`src/rtl/module_result_bcd.sv`:
```
// Captures a divider quotient/remainder pair and converts both to 3-digit packed BCD
// with a sequential double-dabble engine. Optional feature macro: RESULT_ERRCODE_EN.
module module_result_bcd #(
  parameter int unsigned WIDTH = 8
) (
  input  logic             clk,
  input  logic             rst_n,
  input  logic             i_valid,
  input  logic             i_error,
  input  logic [WIDTH-1:0] i_quotient,
  input  logic [WIDTH-1:0] i_remainder,
  output logic [11:0]      o_q_bcd,
  output logic [11:0]      o_r_bcd,
  output logic             o_valid,
  output logic             o_error,
  output logic             o_busy
);

  localparam int unsigned SrW = 12 + WIDTH;

  typedef enum logic [1:0] {StIdle, StConv, StDone} state_e;

  state_e           state_q, state_d;
  logic [SrW-1:0]   q_sr_q, q_sr_d;
  logic [SrW-1:0]   r_sr_q, r_sr_d;
  logic [3:0]       cnt_q, cnt_d;
  logic             err_q, err_d;
  logic [11:0]      q_bcd_q, q_bcd_d;
  logic [11:0]      r_bcd_q, r_bcd_d;
  logic             valid_q, valid_d;
  logic             error_q, error_d;

  // Add 3 to every nibble >= 5 ahead of the shift so digits carry correctly.
  function automatic logic [11:0] dabble_adj(input logic [11:0] b);
    logic [11:0] r;
    r = b;
    for (int i = 0; i < 3; i++) begin
      if (r[4*i +: 4] >= 4'd5) r[4*i +: 4] = r[4*i +: 4] + 4'd3;
    end
    return r;
  endfunction

  function automatic logic [SrW-1:0] dabble_step(input logic [SrW-1:0] sr);
    logic [SrW-1:0] t;
    t = {dabble_adj(sr[SrW-1 -: 12]), sr[WIDTH-1:0]};
    return {t[SrW-2:0], 1'b0};
  endfunction

  always_comb begin
    state_d = state_q;
    q_sr_d  = q_sr_q;
    r_sr_d  = r_sr_q;
    cnt_d   = cnt_q;
    err_d   = err_q;
    q_bcd_d = q_bcd_q;
    r_bcd_d = r_bcd_q;
    valid_d = 1'b0;
    error_d = error_q;
    unique case (state_q)
      StIdle: begin
        if (i_valid) begin
          q_sr_d  = {12'h000, i_quotient};
          r_sr_d  = {12'h000, i_remainder};
          cnt_d   = 4'(WIDTH);
          err_d   = i_error;
`ifdef RESULT_ERRCODE_EN
          state_d = i_error ? StDone : StConv;
`else
          state_d = StConv;
`endif
        end
      end
      StConv: begin
        q_sr_d = dabble_step(q_sr_q);
        r_sr_d = dabble_step(r_sr_q);
        cnt_d  = cnt_q - 4'd1;
        if (cnt_q == 4'd1) state_d = StDone;
      end
      StDone: begin
        q_bcd_d = q_sr_q[SrW-1 -: 12];
        r_bcd_d = r_sr_q[SrW-1 -: 12];
`ifdef RESULT_ERRCODE_EN
        if (err_q) begin
          q_bcd_d = 12'hEEE;
          r_bcd_d = 12'hEEE;
        end
`endif
        error_d = err_q;
        valid_d = 1'b1;
        state_d = StIdle;
      end
      default: state_d = StIdle;
    endcase
  end

  always_ff @(posedge clk or negedge rst_n) begin
    if (!rst_n) begin
      state_q <= StIdle;
      q_sr_q  <= '0;
      r_sr_q  <= '0;
      cnt_q   <= '0;
      err_q   <= 1'b0;
      q_bcd_q <= '0;
      r_bcd_q <= '0;
      valid_q <= 1'b0;
      error_q <= 1'b0;
    end else begin
      state_q <= state_d;
      q_sr_q  <= q_sr_d;
      r_sr_q  <= r_sr_d;
      cnt_q   <= cnt_d;
      err_q   <= err_d;
      q_bcd_q <= q_bcd_d;
      r_bcd_q <= r_bcd_d;
      valid_q <= valid_d;
      error_q <= error_d;
    end
  end

  assign o_q_bcd = q_bcd_q;
  assign o_r_bcd = r_bcd_q;
  assign o_valid = valid_q;
  assign o_error = error_q;
  assign o_busy  = (state_q != StIdle);

endmodule
```
`config.mk`:
```
export PLATFORM = ihp-sg13g2
export DESIGN_NAME = module_result_bcd
export DESIGN_NICKNAME = d
export VERILOG_FILES = /design/src/rtl/module_result_bcd.sv
export SDC_FILE = /design/constraint.sdc
export NUM_CORES = 1
export LEC_CHECK = 0
export ABC_CLOCK_PERIOD_IN_PS = 900
export CORE_UTILIZATION = 35
export DETAILED_ROUTE_END_ITERATION = 8
export DONT_BUFFER_PORTS = 1
export MAX_ROUTING_LAYER = Metal4
export SETUP_SLACK_MARGIN = 0.3
export SLEW_MARGIN = 20
export SYNTH_ARGS = -nofsm -noshare
export SYNTH_HDL_FRONTEND = slang
export SYNTH_SLANG_ARGS = --single-unit
```
`constraint.sdc`:
```
create_clock -name clk -period 0.9 [get_ports clk]
set_clock_uncertainty 0.2 [all_clocks]
set_input_delay 0.18 -clock clk [delete_from_list [all_inputs] [get_ports clk]]
set_output_delay 0.18 -clock clk [all_outputs]
set_load 0.005 [all_outputs]
```
`ihp-sg13g2_excerpts/config.mk`:
```
# From ihp-sg13g2/config.mk (excerpt)
# The design's config.mk overrides what is set with ?=.
export DONT_USE_CELLS += \
sg13g2_lgcp_1 \
sg13g2_sighold \
sg13g2_slgcp_1 \
sg13g2_dfrbp_2
export IO_PLACER_V ?= Metal2
export IO_PLACER_H ?= Metal3
export CORE_MARGIN ?= 17.5
export PLACE_DENSITY ?= 0.65
export MIN_ROUTING_LAYER    ?= Metal2
export MAX_ROUTING_LAYER    ?= Metal5
```
`ihp-sg13g2_excerpts/tech.lef`:
```
# From ihp-sg13g2/lef/sg13g2_tech.lef (excerpt)
LAYER Metal1
  TYPE ROUTING ;
  DIRECTION HORIZONTAL ;
  PITCH 0.42 ;
  WIDTH 0.16 ;
END Metal1
LAYER Metal2
  TYPE ROUTING ;
  DIRECTION VERTICAL ;
  PITCH 0.48 ;
  WIDTH 0.20 ;
END Metal2
LAYER Metal3
  TYPE ROUTING ;
  DIRECTION HORIZONTAL ;
  PITCH 0.42 ;
  WIDTH 0.20 ;
END Metal3
LAYER Metal4
  TYPE ROUTING ;
  DIRECTION VERTICAL ;
  PITCH 0.48 ;
  WIDTH 0.20 ;
END Metal4
LAYER Metal5
  TYPE ROUTING ;
  DIRECTION HORIZONTAL ;
  PITCH 0.42 ;
  WIDTH 0.20 ;
END Metal5
# From ihp-sg13g2/lef/sg13g2_stdcell.lef (excerpt)
SITE CoreSite
  CLASS CORE ;
  SIZE 0.48 BY 3.78 ;
END CoreSite
```
`ihp-sg13g2_excerpts/setRC.tcl`:
```
# From ihp-sg13g2/setRC.tcl (excerpt)
# kohm/um and pF/um, for estimates until the routed wires are extracted.
set_layer_rc -layer Metal2 -resistance 2.53519E-03 -capacitance 1.69121E-04
set_layer_rc -layer Metal3 -resistance 1.54329E-03 -capacitance 1.82832E-04
set_layer_rc -layer Metal4 -resistance 6.31424E-04 -capacitance 1.66454E-04
set_layer_rc -layer Metal5 -resistance 6.84051E-04 -capacitance 8.57431E-05
set_wire_rc -signal -resistance 2.07259E-03 -capacitance 1.73072E-04
set_wire_rc -clock -resistance 2.48603E-03 -capacitance 1.44812E-04
```
`ihp-sg13g2_excerpts/cells.lib`:
```
/* Parts of the Liberty data used for synthesis and timing (excerpt, values as in the source).
   Cells: for some kinds of gate, the type with the most instances after synthesis. It also covers
   part of the worst setup path after synthesis. Delay tables are given for some arcs of that path,
   cut to the rows and columns near its slews and loads. Further tables are examples, with their
   first few index points only. Everything else is left out. */
/* ihp-sg13g2/lib/sg13g2_stdcell_typ_1p20V_25C.lib */
library (sg13g2_stdcell_typ_1p20V_25C) {
  delay_model : table_lookup;
  capacitive_load_unit (1,pf);
  leakage_power_unit : "1pW";
  time_unit : "1ns";
  voltage_unit : "1V";
  nom_temperature : 25;
  nom_voltage : 1.2;
  operating_conditions (sg13g2_stdcell_typ_1p20V_25C) {
    process : 1;
    temperature : 25;
    voltage : 1.2;
  }
  power_lut_template (POWER_7x7ds1) {
    variable_1 : input_transition_time;
    variable_2 : total_output_net_capacitance;
  }
  lu_table_template (TIMING_DELAY_7x7ds1) {
    variable_1 : input_net_transition;
    variable_2 : total_output_net_capacitance;
  }
  power_lut_template (passive_POWER_7x1ds1) {
    variable_1 : input_transition_time;
  }
  cell (sg13g2_a22oi_1) {
    area : 10.8486;
    cell_leakage_power : 138.865;
    pin (Y) {
      direction : "output";
      function : "!((A1*A2)+(B1*B2))";
    }
    pin (A1) {
      direction : "input";
      capacitance : 0.00310361;
    }
    pin (A2) {
      direction : "input";
      capacitance : 0.00309569;
    }
    pin (B1) {
      direction : "input";
      capacitance : 0.00303787;
    }
    pin (B2) {
      direction : "input";
      capacitance : 0.00301539;
    }
  }
  cell (sg13g2_buf_4) {
    area : 14.5152;
    pin (X) {
      direction : "output";
      function : "A";
      timing () {
        related_pin : "A";
        timing_sense : positive_unate;
        timing_type : combinational;
        cell_rise (TIMING_DELAY_7x7ds1) {
          index_1 ("0.0186, 0.0966, 0.174");
          index_2 ("0.001, 0.0936");
          values ( \
            "0.0708627, 0.146472", \
            "0.112562, 0.189354", \
            "0.142069, 0.221334" \
          );
        }
      }
    }
    pin (A) {
      direction : "input";
      capacitance : 0.00370215;
    }
  }
  cell (sg13g2_dfrbpq_1) {
    area : 48.9888;
    cell_leakage_power : 510.516;
    pin (Q) {
      direction : "output";
      function : "IQ";
      timing () {
        related_pin : "CLK";
        timing_sense : non_unate;
        timing_type : rising_edge;
        cell_rise (TIMING_DELAY_7x7ds1) {
          index_1 ("0.0186, 0.0966");
          index_2 ("0.001, 0.0234, 0.039");
          values ( \
            "0.156312, 0.221556, 0.264872", \
            "0.193883, 0.259702, 0.303134" \
          );
        }
      }
    }
    pin (CLK) {
      direction : "input";
      capacitance : 0.00276968;
      internal_power () {
        rise_power (passive_POWER_7x1ds1) {
          index_1 ("0.0186, 0.0966, 0.174");
          values ( \
            "0.0110468, 0.0106605, 0.0106869" \
          );
        }
      }
    }
    pin (D) {
      direction : "input";
      capacitance : 0.00141962;
    }
    pin (RESET_B) {
      direction : "input";
      capacitance : 0.00508666;
    }
    ff (IQ,IQN) {
      clear : "RESET_B'";
      clocked_on : "CLK";
      next_state : "D";
    }
  }
  cell (sg13g2_mux2_1) {
    area : 18.144;
    cell_leakage_power : 246.339;
    pin (X) {
      direction : "output";
      function : "(!S*A0)+(S*A1)";
      internal_power () {
        related_pin : "S";
        rise_power (POWER_7x7ds1) {
          index_1 ("0.0186, 0.0966, 0.174");
          index_2 ("0.001, 0.0234");
          values ( \
            "0.00907677, 0.00945737", \
            "0.00898543, 0.00934673", \
            "0.00895423, 0.00924473" \
          );
        }
      }
    }
    pin (A0) {
      direction : "input";
      capacitance : 0.00278055;
    }
    pin (A1) {
      direction : "input";
      capacitance : 0.00288461;
    }
    pin (S) {
      direction : "input";
      capacitance : 0.00505031;
    }
  }
  cell (sg13g2_nand2_1) {
    area : 7.2576;
    cell_leakage_power : 81.2456;
    pin (Y) {
      direction : "output";
      function : "!(A*B)";
    }
    pin (A) {
      direction : "input";
      capacitance : 0.00288593;
    }
    pin (B) {
      direction : "input";
      capacitance : 0.00297812;
    }
  }
  cell (sg13g2_nand2b_1) {
    area : 9.072;
    pin (Y) {
      direction : "output";
      function : "!(!A_N*B)";
      timing () {
        related_pin : "B";
        timing_sense : negative_unate;
        timing_type : combinational;
        cell_fall (TIMING_DELAY_7x7ds1) {
          index_1 ("0.0186, 0.0966");
          index_2 ("0.001, 0.0234");
          values ( \
            "0.0378554, 0.132506", \
            "0.0611691, 0.167966" \
          );
        }
      }
    }
    pin (A_N) {
      direction : "input";
      capacitance : 0.00224218;
    }
    pin (B) {
      direction : "input";
      capacitance : 0.00302537;
    }
  }
  cell (sg13g2_nor3_1) {
    area : 9.072;
    pin (Y) {
      direction : "output";
      function : "!(A+B+C)";
      timing () {
        related_pin : "C";
        timing_sense : negative_unate;
        timing_type : combinational;
        cell_fall (TIMING_DELAY_7x7ds1) {
          index_1 ("0.0186, 0.0966, 0.174");
          index_2 ("0.001, 0.0234");
          values ( \
            "0.0238641, 0.073307", \
            "0.0474234, 0.119443", \
            "0.0598103, 0.153787" \
          );
        }
      }
    }
    pin (A) {
      direction : "input";
      capacitance : 0.00301098;
    }
    pin (B) {
      direction : "input";
      capacitance : 0.00302226;
    }
    pin (C) {
      direction : "input";
      capacitance : 0.00289876;
    }
  }
  cell (sg13g2_o21ai_1) {
    area : 9.072;
    cell_leakage_power : 126.64;
    pin (Y) {
      direction : "output";
      function : "!((A1+A2)*B1)";
    }
    pin (A1) {
      direction : "input";
      capacitance : 0.00337155;
    }
    pin (A2) {
      direction : "input";
      capacitance : 0.0033406;
    }
    pin (B1) {
      direction : "input";
      capacitance : 0.00320963;
    }
  }
}
```
### The excerpt's cells in the synthesized netlist

Instances and area:

| cell type | number | total area (sq um) |
|---|---|---|
| dfrbpq_1 | 73 | 3576.2 |
| o21ai_1 | 43 | 390.1 |
| nand2_1 | 36 | 261.3 |
| mux2_1 | 23 | 417.3 |
| a22oi_1 | 23 | 249.5 |
| nand2b_1 | 10 | 90.7 |
| nor3_1 | 10 | 90.7 |
| buf_4 | 4 | 58.1 |
| other types (18) | 87 | 823.7 |
| total | 309 | 5957.6 |

### Cell delays on the worst setup path before layout

Ideal clock, no wire load.

| launch | value |
|---|---|
| kind | register to register |
| launch clock arrival | 0.0000 ns |

Arc by arc:

| cell type | pins | edge in and out | input transition (ns) | fanout | load (pF) | arc delay (ns) |
|---|---|---|---|---|---|---|
| dfrbpq_1 | CLK -> Q | rise -> rise | 0.0000 | 3 | 0.0225 | 0.2099 |
| nand2b_1 | A_N -> Y | rise -> rise | 0.0998 | 1 | 0.0039 | 0.0947 |
| buf_4 | A -> X | rise -> rise | 0.0397 | 8 | 0.0246 | 0.1015 |
| buf_4 | A -> X | rise -> rise | 0.0423 | 10 | 0.0296 | 0.1070 |
| nor3_1 | C -> Y | rise -> fall | 0.0470 | 1 | 0.0032 | 0.0380 |
| o21ai_1 | A2 -> Y | fall -> rise | 0.0399 | 1 | 0.0031 | 0.0818 |
| nand2b_1 | B -> Y | rise -> fall | 0.0708 | 1 | 0.0014 | 0.0554 |

| end of the path | value |
|---|---|
| arrival time | 0.6883 ns |
| data required time | 0.5789 ns |
| setup slack | -0.1094 ns |

==> metrics.txt <==
Synth Instances=309; Die ar.=27400 µm²; GRT overflow=0; most common cell after layout, fill and taps aside=buf_1; final hold slack=-0.245 ns; gr usage total=7.76%; largest net degree at the start of global routing=74; Mapped Area=5960 µm²; Area Overhead vs Synth=26.9%; chip width=165 µm; Yosys cell types=26; critical path required time=0.90 ns; port bufs=0; slowest CP cell=dfrbpq_2; Fillers=955; CTS Buf Count=17; via count=2511; Seq/Total Area, Yosys=60.0%; Initial Util=35.6%; Setup TNS=-21.46 ns; worst vdd rail ir drop=18200 µV; Tapcells=0; Clock Tree Root=buf_4; Max Cap Viol=0; drt via density=6.17; power per cell area=1700 nW/µm²; TritonRoute pass-1 iters=4; final-stage net count=414; I/O pins=47; number of global-route vias before repair=2562; startpoint types=flip-flop; Diodes inserted=0; Worst Tran Pin Value=0.191 ns; WL/cell=26.8 µm; slew margin rel.=92.4%; dpl hpwl=7220 µm; CTS tree=done; violated checks=hold timing, fanout limit, setup timing; Tmin final=1.24 ns; max-fanout violation count=1; Reg clk slew, reported paths=0.04 ns; layout cell share with drive strength beyond 1=29.0%; worst skew pair latency=0.33 ns; FP Rows=34; core area=16700 µm²; Fin. Hold Viols=90; Pins Over Slew Limit=0; fin crit share=137%; routability congestion estimate=0.628; worst path arrival time=1.24 ns; fmax=809 MHz; Tot Pwr=12.8 mW; Util after Layout=45.2%; initial antenna violation count=0; final setup fails=98; Synth Net Count=329; first-pass GRT wire length=16900 µm; DIE HEIGHT=165 µm; synth warn=1; Iteration-0 DRC Markers=101; CP cell instances=buf_8, buf_8, o21ai_1, buf_4, buf_16, nand2_2, o21ai_1; Placed Instances=358; critical setup path kind=reg -> reg; most frequent cells in the layout=buf_1, dfrbpq_1, o21ai_1; Final ANT Viol Nets=0; worst-case clock buffer depth=2; Hold WC Path Type=in -> async; maximum fanout along the worst path=7; status=finished, violations left; critical path endpoint category=flip-flop; register bit total from synthesis=73; drt drc=0; CTS sink cnt=73; CTS H-tree lvls=4; RSZ-0062 raised after global routing=true; Mean Syn Cell Area=19.3 µm²; fin worst setup slack=-0.336 ns; delay of the slowest cell on the worst path=0.20 ns; post-route insts no fill=407; Leak Pwr=632 nW; post-detailed-routing wire length=10900 µm
Yosys cell counts:
library cell  count  area share (%)
nand3_1           5            0.76
o21ai_1          43             6.5
nor2_1           17             2.1
buf_1             1            0.12
xor2_1            1            0.24
buf_16            1            0.76
buf_2             9             1.4
nor2b_2           2            0.43
inv_1            13             1.2
xnor2_1           3            0.73
dfrbpq_1         73              60
nand2b_2          1            0.24
buf_8             1            0.40
nor3_1           10             1.5
a21oi_1          13             2.0
mux2_1           23             7.0
nand2b_1         10             1.5
nor4_1            2            0.37
nand2_1          36             4.4
nor2b_1           1            0.15
a22oi_1          23             4.2
buf_4             4            0.97
a21o_1            6             1.3
and2_1            2            0.30
or2_1             8             1.2
nand3b_1          1            0.21
cells by family (layout without fill, tap and decap cells):
logic type | count (synthesis) | after routing | share of synthesized area [%]
mux | 23 | 23 | 7.00
flops | 73 | 73 | 60.0
compound gates | 85 | 85 | 14.0
simple gates | 95 | 95 | 13.2
xor+xnor | 4 | 4 | 0.975
buf+inv | 29 | 127 | 4.81
worst paths after layout:
| check | endpoint | slack (ns) | depth (start not counted) | start |
|---|---|---|---|---|
| max | r_sr_q[1]$_DFFE_PN0P_ | -0.34 | 7 | state_q[0]$_DFFE_PN0P_ |
| min | r_sr_q[3]$_DFFE_PN0P_ | -0.24 | 0 | rst_n |
| max reg2reg | r_sr_q[1]$_DFFE_PN0P_ | -0.34 | 7 | state_q[0]$_DFFE_PN0P_ |
| max in group asynchronous | r_sr_q[19]$_DFFE_PN0P_ | 0.70 | 0 | rst_n |
| min in group clk | q_sr_q[0]$_DFFE_PN0P_ | -0.24 | 2 | i_quotient[0] |
| min reg2reg | r_sr_q[7]$_DFFE_PN0P_ | 0.09 | 2 | r_sr_q[7]$_DFFE_PN0P_ |
metal layers:
metal   share of wire, %  wire length [µm]  track usage (%)  vias up
Metal1                 -                 -                -     1316
Metal2                54              5860             13.9     1152
Metal3                45              4870             8.99       43
Metal4               1.6               174                0        0
Metal5                 0                 0                -        -
critical path: cells and delay by family (launching register included):
family                 cells  cell delay (ns)
buffers and inverters      4             0.43
DFF                        1             0.20
AOI/OAI and AO/OA          2             0.22
and+or+nand+nor            1             0.05
stage by stage:
step | setup slack [ns] | instance area, µm²
after floorplan | -0.0706 | 6230
after global placement | -0.133 | 6490
after detailed placement | -0.173 | 6490
after CTS | -0.351 | 7380
after global routing | -0.402 | 7560
final | -0.336 | 7560
layout make-up:
type | count | area (µm²) | share of cell area [%]
flip-flops and latches | 73 | 3620 | 47.9
multi-input cells | 207 | 2240 | 29.6
repair buffers | 82 | 1140 | 15.0
clock buffers | 25 | 450 | 5.95
inverters | 13 | 76.2 | 1.01
clock inverters | 7 | 38.1 | 0.504
power breakdown:
group | switching [mW] | internal, mW
registers | 0.632 | 6.19
logic | 1.57 | 2.03
clock network | 0.939 | 1.46
total | 3.15 | 9.68
sequential cells by signal, summed over array words and instances, names as in the netlist:
register and count:
r_sr_q 20, err_q 1, state_q 2, o_error 1, q_sr_q 20, o_r_bcd 12, o_q_bcd 12, cnt_q 4
o_valid 1
what timing repair did:
action / 4_1_cts / 5_1_grt
pin swaps: 4 / 14
cloned: 0 / 0
setup endpoints to repair: 100 / 100
gates resized for setup: 57 / 19
hold endpoints to repair: 90 / 90
setup buffers: 8 / 9
(Power assumes the default switching activity.)
